$ cat src/rtl/vga_timing_gen.sv
// vga_timing_gen: parametrised VGA raster timing with registered sync/active/coordinate/strobe outputs.
// Define VGA_TIMING_FRAME_CNT_EN to build the completed-frame counter; otherwise frame_count is tied to 0.
module vga_timing_gen #(
  parameter int WIDTH    = 640,
  parameter int H_FPORCH = 16,
  parameter int H_SYNC   = 96,
  parameter int H_BPORCH = 48,
  parameter int HEIGHT   = 480,
  parameter int V_FPORCH = 10,
  parameter int V_SYNC   = 2,
  parameter int V_BPORCH = 33,
  parameter bit H_POL    = 1'b0,
  parameter bit V_POL    = 1'b0,
  parameter int COORD_W  = 10,
  parameter int FRAME_W  = 8
) (
  input  logic               clk_vga,
  input  logic               reset,
  input  logic               pix_ce,
  output logic               hsync,
  output logic               vsync,
  output logic               active,
  output logic [COORD_W-1:0] pix_x,
  output logic [COORD_W-1:0] pix_y,
  output logic               line_start,
  output logic               frame_start,
  output logic [FRAME_W-1:0] frame_count
);
  localparam int H_TOTAL = WIDTH + H_FPORCH + H_SYNC + H_BPORCH;
  localparam int V_TOTAL = HEIGHT + V_FPORCH + V_SYNC + V_BPORCH;
  localparam int H_ACT0  = H_SYNC + H_BPORCH;
  localparam int H_ACT1  = H_ACT0 + WIDTH;
  localparam int V_ACT0  = V_SYNC + V_BPORCH;
  localparam int V_ACT1  = V_ACT0 + HEIGHT;
  logic [COORD_W-1:0] h_cnt_q, h_cnt_d, v_cnt_q, v_cnt_d;
  logic [COORD_W-1:0] pix_x_q, pix_x_d, pix_y_q, pix_y_d;
  logic hsync_q, hsync_d, vsync_q, vsync_d, active_q, active_d;
  logic line_start_q, line_start_d, frame_start_q, frame_start_d;
  logic h_wrap, v_wrap, in_act;
  always_comb begin
    h_wrap        = int'(h_cnt_q) == H_TOTAL - 1;
    v_wrap        = int'(v_cnt_q) == V_TOTAL - 1;
    in_act        = int'(h_cnt_q) >= H_ACT0 && int'(h_cnt_q) < H_ACT1 &&
                    int'(v_cnt_q) >= V_ACT0 && int'(v_cnt_q) < V_ACT1;
    h_cnt_d       = !pix_ce ? h_cnt_q : h_wrap ? '0 : h_cnt_q + 1'b1;
    v_cnt_d       = !(pix_ce && h_wrap) ? v_cnt_q : v_wrap ? '0 : v_cnt_q + 1'b1;
    hsync_d       = !pix_ce ? hsync_q : int'(h_cnt_q) < H_SYNC ? H_POL : ~H_POL;
    vsync_d       = !pix_ce ? vsync_q : int'(v_cnt_q) < V_SYNC ? V_POL : ~V_POL;
    active_d      = !pix_ce ? active_q : in_act;
    pix_x_d       = !pix_ce ? pix_x_q : in_act ? COORD_W'(int'(h_cnt_q) - H_ACT0) : '0;
    pix_y_d       = !pix_ce ? pix_y_q : in_act ? COORD_W'(int'(v_cnt_q) - V_ACT0) : '0;
    // strobes are single clk_vga pulses, never held across disabled clocks
    line_start_d  = pix_ce && h_cnt_q == '0;
    frame_start_d = line_start_d && v_cnt_q == '0;
  end
  always_ff @(posedge clk_vga) begin
    if (reset) begin
      h_cnt_q       <= '0;
      v_cnt_q       <= '0;
      hsync_q       <= ~H_POL;
      vsync_q       <= ~V_POL;
      active_q      <= 1'b0;
      pix_x_q       <= '0;
      pix_y_q       <= '0;
      line_start_q  <= 1'b0;
      frame_start_q <= 1'b0;
    end else begin
      h_cnt_q       <= h_cnt_d;
      v_cnt_q       <= v_cnt_d;
      hsync_q       <= hsync_d;
      vsync_q       <= vsync_d;
      active_q      <= active_d;
      pix_x_q       <= pix_x_d;
      pix_y_q       <= pix_y_d;
      line_start_q  <= line_start_d;
      frame_start_q <= frame_start_d;
    end
  end
  assign hsync       = hsync_q;
  assign vsync       = vsync_q;
  assign active      = active_q;
  assign pix_x       = pix_x_q;
  assign pix_y       = pix_y_q;
  assign line_start  = line_start_q;
  assign frame_start = frame_start_q;
`ifdef VGA_TIMING_FRAME_CNT_EN
  logic [FRAME_W-1:0] frame_count_q, frame_count_d;
  always_comb frame_count_d = (pix_ce && h_wrap && v_wrap) ? frame_count_q + 1'b1 : frame_count_q;
  always_ff @(posedge clk_vga) begin
    if (reset) frame_count_q <= '0;
    else frame_count_q <= frame_count_d;
  end
  assign frame_count = frame_count_q;
`else
  assign frame_count = '0;
`endif
endmodule

$ cat config.mk
export PLATFORM = ihp-sg13g2
export DESIGN_NAME = vga_timing_gen
export DESIGN_NICKNAME = d
export VERILOG_FILES = /design/src/rtl/vga_timing_gen.sv
export SDC_FILE = /design/constraint.sdc
export NUM_CORES = 1
export LEC_CHECK = 0
export BUFFER_PORTS_ARGS = -buffer_cell sg13g2_buf_4
export CAP_MARGIN = 15
export CELL_PAD_IN_SITES_DETAIL_PLACEMENT = 2
export CELL_PAD_IN_SITES_GLOBAL_PLACEMENT = 2
export CORE_MARGIN = 22
export CORE_UTILIZATION = 38
export DETAILED_ROUTE_END_ITERATION = 10
export PLACE_DENSITY_LB_ADDON = 0.1
export SETUP_SLACK_MARGIN = 0.1
export SYNTH_ARGS = -nofsm -noshare
export SYNTH_HDL_FRONTEND = slang
export SYNTH_SLANG_ARGS = --single-unit
$ cat constraint.sdc
create_clock -name clk_vga -period 1.4 [get_ports clk_vga]
set_input_delay 0.28 -clock clk_vga [delete_from_list [all_inputs] [get_ports clk_vga]]
set_output_delay 0.28 -clock clk_vga [all_outputs]
set_load 0.005 [all_outputs]
==> results of run 1 <==
[cell families after synthesis]
group,count (synthesis),synth area share
flip-flops,44,0.4960
XOR/XNOR,23,0.07683
AO/OA/AOI/OAI,40,0.08684
other,2,0.003340
AND/OR/NAND/NOR,123,0.2685
buffers and inverters,33,0.06848
[layout by cell type, fill, tap and decap left out, types with 4 or more instances in the layout]
cell	instances
sg13g2_tiehi	44
sg13g2_dfrbpq_1	40
sg13g2_buf_1	39
sg13g2_buf_4	36
sg13g2_nor2_1	27
sg13g2_nand2_1	26
sg13g2_o21ai_1	18
sg13g2_a21oi_1	17
sg13g2_nand3_1	15
sg13g2_xnor2_1	15
sg13g2_nand3b_1	14
sg13g2_inv_1	13
sg13g2_nor3_1	9
sg13g2_tielo	9
sg13g2_xor2_1	8
sg13g2_buf_2	7
sg13g2_nor4_2	5
sg13g2_and2_1	4
sg13g2_nand4_1	4
sg13g2_dfrbpq_2	4
[report_power, final]
part           total [W]  switching, W  internal (W)
combinational  0.0000843     0.0000582     0.0000261
clock           0.000540      0.000295      0.000245
sequential       0.00171    0.00000566       0.00171
[flip-flops by register name (all words and copies together), names as in the netlist, 9 cells and up]
signal   flops
h_cnt_q     10
v_cnt_q     10
pix_y        9
pix_x       10
[routing by layer]
layer   vias up  routed length (um)  global-route usage
Metal1     1104                   -                   -
Metal2      881                5195              0.1487
Metal3       13                4178             0.09189
Metal5        -                   0                   0
Metal4        0                  83                   0
[worst reg2reg max path, stage delays in order (launching register included)]
cell and delay, ps:
sg13g2_dfrbpq_1 300, sg13g2_nand3b_1 160, sg13g2_buf_1 120, sg13g2_nor4_2 210, sg13g2_nand3_1 140, sg13g2_xor2_1 120
sg13g2_nor2_1 60
[metrics by stage]
step	instances	area [um2]
floorplan	316	4716
global placement	359	5153
detailed placement	359	5153
CTS	372	5322
global route	379	5416
finish	379	5416
[worst paths after layout]
path                      startpoint                       to  slack (ps)  depth (start not counted)
min            pix_y[0]$_SDFFE_PP0P_    pix_y[0]$_SDFFE_PP0P_         300                          2
max          h_cnt_q[8]$_SDFFE_PP0P_  v_cnt_q[4]$_SDFFE_PP0P_         170                          6
max reg2reg  h_cnt_q[8]$_SDFFE_PP0P_  v_cnt_q[4]$_SDFFE_PP0P_         170                          6
min reg2reg    pix_y[0]$_SDFFE_PP0P_    pix_y[0]$_SDFFE_PP0P_         300                          2
[final cells by class]
cell class,count,area [um2],area share
clock inverters,4,21.77,0.004020
inverters,9,48.99,0.009045
repair buffers,74,762.0,0.1407
clock buffers,9,130.6,0.02412
multi-input cells,186,1905,0.3518
tie cells,53,384.7,0.07102
flip-flops and latches,44,2163,0.3993
[timing repair]
item | CTS | global route
setup endpoints to repair | 20 | 28
gates cloned | 0 | 0
hold endpoints to repair | 0 | 0
resized for setup | 2 | 9
setup buffers | 0 | 7
pin swaps | 1 | 7
==> tab_implementation.tex, run 1 <==
\begin{tabular}{lr}
\hline
Metric & Value \\
\hline
\multicolumn{2}{l}{\textbf{Clock network}} \\
CTS tree & done \\
Clock-pin slew reported for the worst setup and hold paths after clock tree synthesis & 50 ps \\
Maximum number of buffers from clock root to sink & 2 \\
Clock Sink Count & 44 \\
Clock latency at the later pin of the worst-skew pair & 240 ps \\
Number of H-tree levels & 3 \\
CTS Hold Bufs & 0 \\
Library cell used as clock root buffer & sg13g2\_buf\_4 \\
Clock buffers created by TritonCTS & 9 \\
\multicolumn{2}{l}{\textbf{Critical path}} \\
CP max stage delay & 300 ps \\
Data arrival time at the worst-slack endpoint & 1340 ps \\
Crit path kind & flop to flop \\
Series of cell instances along the critical path & nand3b\_1 -> buf\_1 -> nor4\_2 -> nand3\_1 -> xor2\_1 -> nor2\_1 \\
CP max stage cell & sg13g2\_dfrbpq\_1 \\
Max FO, Critical Path & 8 \\
Startpoint type of the worst setup path & flop \\
Endpoint class of the critical path & flop \\
WP data required & 1510 ps \\
Family with the most delay on the worst path & simple AND/OR/NAND/NOR gates \\
CP Buf/Inv Count & 1 \\
\multicolumn{2}{l}{\textbf{Floorplan}} \\
Initial Util & 0.3853 \\
Placeable Area & 0.01128 mm2 \\
Die Span Y & 150.9 um \\
Die Wd & 150.9 um \\
Number of tap cells added at floorplan & 0 \\
Die area & 0.02278 mm2 \\
Number of placed I/O pins & 36 \\
Placement row count & 28 \\
\multicolumn{2}{l}{\textbf{STA}} \\
Worst slew margin relative to its limit & 0.8974 \\
Worst setup margin & 172.7 ps \\
Unrepaired setup endpoints after global routing & false \\
Endpoints failing setup & 0 \\
Peak clock frequency supported by timing & 814.8 MHz \\
Count of endpoints failing hold in the final timing report & 0 \\
Fin crit share & 0.8767 \\
Slew of the pin with the lowest slew margin & 257.2 ps \\
Total negative slack & 0 ps \\
Number of max-fanout violations in the final report & 0 \\
Count of final max-slew check failures & 0 \\
Worst-case hold slack & 302.9 ps \\
Clock Skew & 7.846 ps \\
Final Critical Period & 1227 ps \\
\multicolumn{2}{l}{\textbf{Finish}} \\
Fraction of layout cells with a size suffix above 1 & 0.1530 \\
Antenna diode count & 0 \\
Syn-to-layout area delta & 24.63\% \\
Nets & 380 \\
Fill cell total of the finished layout & 744 \\
Fin util & 0.4802 \\
\multicolumn{2}{l}{\textbf{GRT}} \\
Total Routing Usage GR & 0.05842 \\
First-pass GRT wire length & 14.61 mm \\
Largest net degree at the start of global routing & 9 \\
Vias in the first global route & 2234 \\
Initial antenna violation count & 0 \\
Overflow left after global routing & 0 \\
\multicolumn{2}{l}{\textbf{Synth}} \\
Seq/Total Area, Yosys & 0.4960 \\
Cell type with the largest total area after synthesis & sg13g2\_dfrbpq\_1 \\
Average footprint of a synthesized cell & 16.40 um2 \\
Synthesis Warnings & 1 \\
Most frequent cells after synthesis & sg13g2\_dfrbpq\_1 (44), sg13g2\_nand2\_1 (27), sg13g2\_nor2\_1 (27) \\
Yosys cell types & 32 \\
Biggest area contributors in the synthesized netlist & sg13g2\_dfrbpq\_1 (50\%), sg13g2\_xnor2\_1 (5.0\%), sg13g2\_nand2\_1 (4.5\%), sg13g2\_nor2\_1 (4.5\%), sg13g2\_nand3b\_1 (4.1\%) \\
Top flip-flop cell by instance count after synthesis & sg13g2\_dfrbpq\_1 \\
Most repeated cell in the gate-level netlist after synthesis & sg13g2\_dfrbpq\_1 \\
Mapped Cells & 265 \\
Synthesized flop and latch total & 44 \\
Share of the synthesized area in the top cell type & 0.4960 \\
Cell area after synthesis & 0.004345 mm2 \\
\multicolumn{2}{l}{\textbf{Outcome}} \\
Result of the run & complete, no violations \\
\multicolumn{2}{l}{\textbf{Pwr}} \\
Leak pwr & 378.6 nW \\
Total power divided by cell area & 431.5 mW/mm2 \\
IR drop worst, VDD & 5.371 mV \\
Total power draw & 0.002337 W \\
\multicolumn{2}{l}{\textbf{Place}} \\
DPL Wire Length & 7.404 mm \\
Quantity of I/O buffers inserted on ports & 26 \\
GP Congestion & 0.4705 \\
Post-Place Worst Slack & -20.35 ps \\
\multicolumn{2}{l}{\textbf{Detailed routing}} \\
Antenna violation net count after detailed routing & 0 \\
Total number of vias & 1998 \\
Detailed Route WL & 9.457 mm \\
Routed wirelength normalized by instance count & 24.95 um \\
Avg Vias per Cell & 5.272 \\
Violation count after the first detailed-route iteration & 82 \\
Iteration count of the initial detailed-routing pass & 4 \\
DRC violation count after routing & 0 \\
\multicolumn{2}{l}{\textbf{Min path}} \\
Worst hold-check path type & flop to flop \\
\multicolumn{2}{l}{\textbf{Flow run}} \\
Max-cap check violation count & 0 \\
\hline
\end{tabular}
Power figures use the tool's default switching activity.
==> run 2, diff against run 1 <==
--- a/config.mk
+++ b/config.mk
@@ -12,6 +12,7 @@
 export CORE_MARGIN = 22
 export CORE_UTILIZATION = 38
 export DETAILED_ROUTE_END_ITERATION = 10
+export GPL_TIMING_DRIVEN = 0
 export PLACE_DENSITY_LB_ADDON = 0.1
 export SETUP_SLACK_MARGIN = 0.1
 export SYNTH_ARGS = -nofsm -noshare
==> run 2 against run 1 <==
Against the previous run: via count rose by 3.4%; flip-flop and latch count unchanged; register-to-register slack got worse by 40 ps; clock power about the same; core utilization is 0.68 points higher; count of clock-buffer cells in the layout is the same; first-iteration DRC count is 7.3% lower; critical path depth grew 1; sequential power about the same; highest routed layer is now Metal5.
==> tab_implementation.tex, run 2 (synthesis results as in run 1) <==
\begin{tabular}{lr}
\hline
Metric & Value \\
\hline
\multicolumn{2}{l}{\textbf{Clock network}} \\
CTS tree & done \\
Clock latency at the later pin of the worst-skew pair & 230 ps \\
Number of H-tree levels & 3 \\
Clock Sink Count & 44 \\
Maximum number of buffers from clock root to sink & 2 \\
Clock-pin slew reported for the worst setup and hold paths after clock tree synthesis & 50 ps \\
Clock buffers created by TritonCTS & 9 \\
Library cell used as clock root buffer & sg13g2\_buf\_4 \\
\multicolumn{2}{l}{\textbf{GRT}} \\
Vias in the first global route & 2241 \\
First-pass GRT wire length & 14.27 mm \\
Largest net degree at the start of global routing & 9 \\
Initial antenna violation count & 0 \\
Total Routing Usage GR & 0.05689 \\
Overflow left after global routing & 0 \\
\multicolumn{2}{l}{\textbf{Floorplan}} \\
Placement row count & 28 \\
Number of placed I/O pins & 36 \\
Placeable Area & 0.01128 mm2 \\
Die Wd & 150.9 um \\
Number of tap cells added at floorplan & 0 \\
Initial Util & 0.3853 \\
Die area & 0.02278 mm2 \\
Die Span Y & 150.9 um \\
\multicolumn{2}{l}{\textbf{Critical path}} \\
Register-to-register setup slack & 140 ps \\
Startpoint type of the worst setup path & flop \\
Critical register-to-register path endpoint & v\_cnt\_q[3]\$\_SDFFE\_PP0P\_ \\
Max FO, Critical Path & 7 \\
Data arrival time at the worst-slack endpoint & 1380 ps \\
Endpoint class of the critical path & flop \\
Number of cells on the worst reg-to-reg path & 7 \\
Crit path kind & flop to flop \\
WP data required & 1520 ps \\
Beginning of the worst register-to-register path & v\_cnt\_q[6]\$\_SDFFE\_PP0P\_ \\
\multicolumn{2}{l}{\textbf{STA}} \\
Count of endpoints failing hold in the final timing report & 0 \\
Clock Skew & 5.885 ps \\
Final Critical Period & 1264 ps \\
Unrepaired setup endpoints after global routing & true \\
Count of final max-slew check failures & 0 \\
Worst-case hold slack & 256.9 ps \\
Slew of the pin with the lowest slew margin & 236.4 ps \\
Endpoints failing setup & 0 \\
Fin crit share & 0.9026 \\
Number of max-fanout violations in the final report & 0 \\
Peak clock frequency supported by timing & 791.4 MHz \\
Worst slew margin relative to its limit & 0.9057 \\
\multicolumn{2}{l}{\textbf{Finish}} \\
Syn-to-layout area delta & 26.39\% \\
Nets & 383 \\
Fraction of layout cells with a size suffix above 1 & 0.1675 \\
Antenna diode count & 0 \\
Top library cells by usage in the layout, fill and taps aside & sg13g2\_tiehi (44), sg13g2\_buf\_1 (40), sg13g2\_buf\_4 (39), sg13g2\_dfrbpq\_1 (37) \\
Total non-filler cell area in the finished layout & 0.005492 mm2 \\
Most common cell after layout, fill and taps aside & sg13g2\_tiehi \\
\multicolumn{2}{l}{\textbf{Place}} \\
GP Congestion & 0.4705 \\
Area post-placement & 0.005137 mm2 \\
DPL Wire Length & 7.201 mm \\
Quantity of I/O buffers inserted on ports & 24 \\
\multicolumn{2}{l}{\textbf{Pwr}} \\
Total power draw & 0.002346 W \\
IR drop worst, VDD & 4.664 mV \\
Total power divided by cell area & 427.1 mW/mm2 \\
Leak pwr & 374.0 nW \\
\multicolumn{2}{l}{\textbf{Min path}} \\
Hold Startpoint & pix\_ce \\
Terminating pin of the worst hold path & h\_cnt\_q[0]\$\_SDFFE\_PP0P\_ \\
Worst hold-check path type & input port to flop \\
Cell count of the worst hold path & 3 \\
\multicolumn{2}{l}{\textbf{Detailed routing}} \\
Violation count after the first detailed-route iteration & 76 \\
Detailed Route WL & 9.452 mm \\
Avg Vias per Cell & 5.406 \\
DRC violation count after routing & 0 \\
Antenna violation net count after detailed routing & 0 \\
Total number of vias & 2065 \\
Iteration count of the initial detailed-routing pass & 5 \\
Routed wirelength normalized by instance count & 24.74 um \\
\multicolumn{2}{l}{\textbf{Flow run}} \\
Max-cap check violation count & 0 \\
\multicolumn{2}{l}{\textbf{Outcome}} \\
Result of the run & complete, no violations \\
\hline
\end{tabular}
## run 2: cell count changes in the layout (fill, tap and decap cells not counted), moves of 2 or more
cell / delta
sg13g2_buf_4: +3
sg13g2_buf_8: +2
sg13g2_dfrbpq_1: -3
sg13g2_a21oi_1: -2
sg13g2_buf_2: -3
sg13g2_dfrbpq_2: +3
sg13g2_a21oi_2: +2
## run 2: critical path, cell delays in order, from the launching register on
cell	delay [ps]
sg13g2_dfrbpq_2	230
sg13g2_nor4_2	200
sg13g2_buf_1	140
sg13g2_buf_1	90
sg13g2_nand4_1	210
sg13g2_a21oi_2	140
sg13g2_o21ai_1	70
sg13g2_and2_1	80
## run 2: what timing repair did
item,CTS,global route
setup endpoints to repair,25,29
setup buffers,4,15
hold buffers,0,0
gates resized for setup,7,10
hold endpoints to repair,0,0
pin swaps,2,9
## run 2: worst max-delay path by stage
stage	startpoint	cells after the start	end	slack, ps
floorplan	pix_ce	8	v_cnt_q[9]$_SDFFE_PP0P_	160
global placement	pix_ce	8	v_cnt_q[9]$_SDFFE_PP0P_	40
detailed placement	v_cnt_q[0]$_SDFFE_PP0P_	9	pix_x[2]$_SDFFE_PP0P_	-180
CTS	v_cnt_q[0]$_SDFFE_PP0P_	9	pix_x[2]$_SDFFE_PP0P_	110
global route	v_cnt_q[7]$_SDFFE_PP0P_	7	v_cnt_q[9]$_SDFFE_PP0P_	30
finish	v_cnt_q[6]$_SDFFE_PP0P_	7	v_cnt_q[3]$_SDFFE_PP0P_	140
## run 2: layout make-up
class                   instances  area [um2]
inverters                       9       48.99
tie cells                      53       384.7
flip-flops and latches         44        2168
clock buffers                   9       130.6
clock inverters                 4       21.77
fillers                       753        5786
multi-input cells             186        1905
plain buffers                  24       248.6
repair buffers                 53       584.2
## run 2: per-layer routing
metal,wire (um),global-route usage,vias to the layer above
Metal5,13,0,-
Metal4,102,0,2
Metal3,4230,0.09125,32
Metal2,5105,0.1425,928
Metal1,-,-,1103
## run 2: power by group
part,total (W),internal (W),switching [W]
Combinational,0.0000903,0.0000304,0.0000599
Sequential,0.00171,0.00171,0.00000650
Clock,0.000541,0.000245,0.000295
## run 2: through the flow
| step | std cells | worst slack (ps) | TNS [ps] | utilization |
|---|---|---|---|---|
| 2_1_floorplan | 316 | 162.7 | 0 | - |
| 5_1_grt | 382 | 30.90 | 0 | 0.4870 |
| 3_5_place_dp | 350 | -181.6 | -1343 | 0.4554 |
| 6_report | 382 | 136.4 | 0 | 0.4870 |
| 4_1_cts | 367 | 105.6 | 0 | 0.4747 |
| 3_3_place_gp | 340 | 37.93 | 0 | 0.4490 |
==> run 3, diff against run 2 <==
--- a/config.mk
+++ b/config.mk
@@ -14,6 +14,7 @@
 export DETAILED_ROUTE_END_ITERATION = 10
 export GPL_TIMING_DRIVEN = 0
 export PLACE_DENSITY_LB_ADDON = 0.1
+export RECOVER_POWER = 50
 export SETUP_SLACK_MARGIN = 0.1
 export SYNTH_ARGS = -nofsm -noshare
 export SYNTH_HDL_FRONTEND = slang
==> run 3 against run 2 <==
Against the previous run: global-route usage is the same; largest power group unchanged; fmax shrank 1.7%; setup slack worse by 21 ps; count of clock-buffer cells in the layout did not move; first-iteration DRC count is 9.2% lower; critical path depth up 1; sequential share of layout area rose by 0.052 points; total power about the same; register-to-register slack worse by 20 ps; critical endpoint is now v_cnt_q[4]$_SDFFE_PP0P_; sequential power barely moved; worst hold slack improved by 2.1 ps; die area unchanged; highest routed layer is now Metal4.
==> tab_implementation.tex, run 3 (synthesis results as in run 1) <==
\begin{tabular}{lr}
\hline
Metric & Value \\
\hline
\multicolumn{2}{l}{\textbf{Finish}} \\
Fraction of layout cells with a size suffix above 1 & 0.1021 \\
Most common cell after layout, fill and taps aside & sg13g2\_tiehi \\
Nets & 383 \\
Antenna diode count & 0 \\
Syn-to-layout area delta & 26.22\% \\
Final instance count without filler cells & 382 \\
Top library cells by usage in the layout, fill and taps aside & sg13g2\_tiehi (44), sg13g2\_buf\_1 (41), sg13g2\_dfrbpq\_1 (37), sg13g2\_nand2\_1 (27), sg13g2\_nor2\_1 (27) \\
Fill cell total of the finished layout & 754 \\
\multicolumn{2}{l}{\textbf{Detailed routing}} \\
Detailed Route WL & 9.417 mm \\
Antenna violation net count after detailed routing & 0 \\
Total number of vias & 2044 \\
Iteration count of the initial detailed-routing pass & 4 \\
DRC violation count after routing & 0 \\
Violation count after the first detailed-route iteration & 69 \\
Avg Vias per Cell & 5.351 \\
Routed wirelength normalized by instance count & 24.65 um \\
\multicolumn{2}{l}{\textbf{Clock network}} \\
Clock-pin slew reported for the worst setup and hold paths after clock tree synthesis & 50 ps \\
Maximum number of buffers from clock root to sink & 2 \\
Clock buffers created by TritonCTS & 9 \\
Number of H-tree levels & 3 \\
Clock latency at the later pin of the worst-skew pair & 230 ps \\
CTS Hold Bufs & 0 \\
Library cell used as clock root buffer & sg13g2\_buf\_4 \\
CTS tree & done \\
Clock Sink Count & 44 \\
\multicolumn{2}{l}{\textbf{Place}} \\
Placed instance count & 350 \\
Quantity of I/O buffers inserted on ports & 24 \\
GP Congestion & 0.4705 \\
DPL Wire Length & 7.201 mm \\
\multicolumn{2}{l}{\textbf{Critical path}} \\
Crit path kind & flop to flop \\
WP data required & 1510 ps \\
Startpoint type of the worst setup path & flop \\
Data arrival time at the worst-slack endpoint & 1400 ps \\
Endpoint class of the critical path & flop \\
Max FO, Critical Path & 7 \\
\multicolumn{2}{l}{\textbf{Pwr}} \\
Total power divided by cell area & 427.3 mW/mm2 \\
Leak pwr & 369.9 nW \\
Total power draw & 0.002344 W \\
IR drop worst, VDD & 5.405 mV \\
\multicolumn{2}{l}{\textbf{GRT}} \\
Largest net degree at the start of global routing & 9 \\
Initial antenna violation count & 0 \\
Overflow left after global routing & 0 \\
Total Routing Usage GR & 0.05689 \\
Vias in the first global route & 2241 \\
First-pass GRT wire length & 14.27 mm \\
\multicolumn{2}{l}{\textbf{Floorplan}} \\
Placeable Area & 0.01128 mm2 \\
Number of tap cells added at floorplan & 0 \\
Initial Util & 0.3853 \\
Number of placed I/O pins & 36 \\
Die Wd & 150.9 um \\
Die area & 0.02278 mm2 \\
Placement row count & 28 \\
Die Span Y & 150.9 um \\
\multicolumn{2}{l}{\textbf{STA}} \\
Count of endpoints failing hold in the final timing report & 0 \\
Endpoints failing setup & 0 \\
Count of final max-slew check failures & 0 \\
Fin crit share & 0.9179 \\
Clock Skew & 4.649 ps \\
Slew of the pin with the lowest slew margin & 234.2 ps \\
Final Critical Period & 1285 ps \\
Worst-case hold slack & 259.0 ps \\
Worst slew margin relative to its limit & 0.9066 \\
Number of max-fanout violations in the final report & 0 \\
Unrepaired setup endpoints after global routing & true \\
Peak clock frequency supported by timing & 778.2 MHz \\
\multicolumn{2}{l}{\textbf{Flow run}} \\
Max-cap check violation count & 0 \\
\multicolumn{2}{l}{\textbf{Outcome}} \\
Result of the run & complete, no violations \\
\multicolumn{2}{l}{\textbf{Min path}} \\
Worst hold-check path type & input port to flop \\
\hline
\end{tabular}
-- run 3: per-layer routing --
layer	share of wire	GRT usage	vias to the layer above	wire length [um]
Metal5	0	0	-	0
Metal4	0.0072	0	0	68
Metal3	0.45	0.09125	16	4209
Metal2	0.55	0.1425	926	5139
Metal1	-	-	1102	-
-- run 3: worst paths after layout --
check / start / endpoint / slack, ps / cells past startpoint
worst min register to register: pix_x[8]$_SDFFE_PP0P_ / pix_x[8]$_SDFFE_PP0P_ / 290 / 2
worst min-delay path: pix_ce / h_cnt_q[0]$_SDFFE_PP0P_ / 260 / 3
worst max-delay path: h_cnt_q[2]$_SDFFE_PP0P_ / v_cnt_q[4]$_SDFFE_PP0P_ / 110 / 8
worst max register to register: h_cnt_q[2]$_SDFFE_PP0P_ / v_cnt_q[4]$_SDFFE_PP0P_ / 110 / 8
-- run 3: area by class of cell --
class	count	area, um2	share of cell area
buffer	24	241.3	0.04400
clock buffer	9	130.6	0.02382
clock inverter	4	21.77	0.003970
inverter	9	48.99	0.008932
multi-input combinational	186	1905	0.3473
sequential	44	2168	0.3953
tie	53	384.7	0.07013
timing repair buffer	53	584.2	0.1065
-- run 3: what timing repair did --
item                       4_1_cts  5_1_grt
resized for setup                7       10
pin swaps                        2        9
setup endpoints to repair       25       29
setup buffers                    4       15
-- run 3: through the flow --
| step | setup TNS, ps | area [um2] | util | worst slack, ps |
|---|---|---|---|---|
| floorplan | 0 | 4716 | - | 162.7 |
| global placement | 0 | 5064 | 0.4490 | 37.93 |
| detailed placement | -1343 | 5137 | 0.4554 | -181.6 |
| CTS | 0 | 5354 | 0.4747 | 105.6 |
| global route | 0 | 5485 | 0.4863 | 10.94 |
| finish | 0 | 5485 | 0.4863 | 114.9 |
-- run 3: critical path, stage by stage (launching register included) --
cell,delay (ps)
sg13g2_dfrbpq_2,210
sg13g2_nand4_1,130
sg13g2_buf_1,130
sg13g2_buf_1,90
sg13g2_nor4_2,150
sg13g2_buf_2,160
sg13g2_nand3_1,110
sg13g2_xor2_1,120
sg13g2_nor2_1,60
-- run 3: power breakdown --
group	switching [W]	internal, W
combinational	0.0000600	0.0000291
clock	0.000295	0.000245
sequential	0.00000576	0.00171
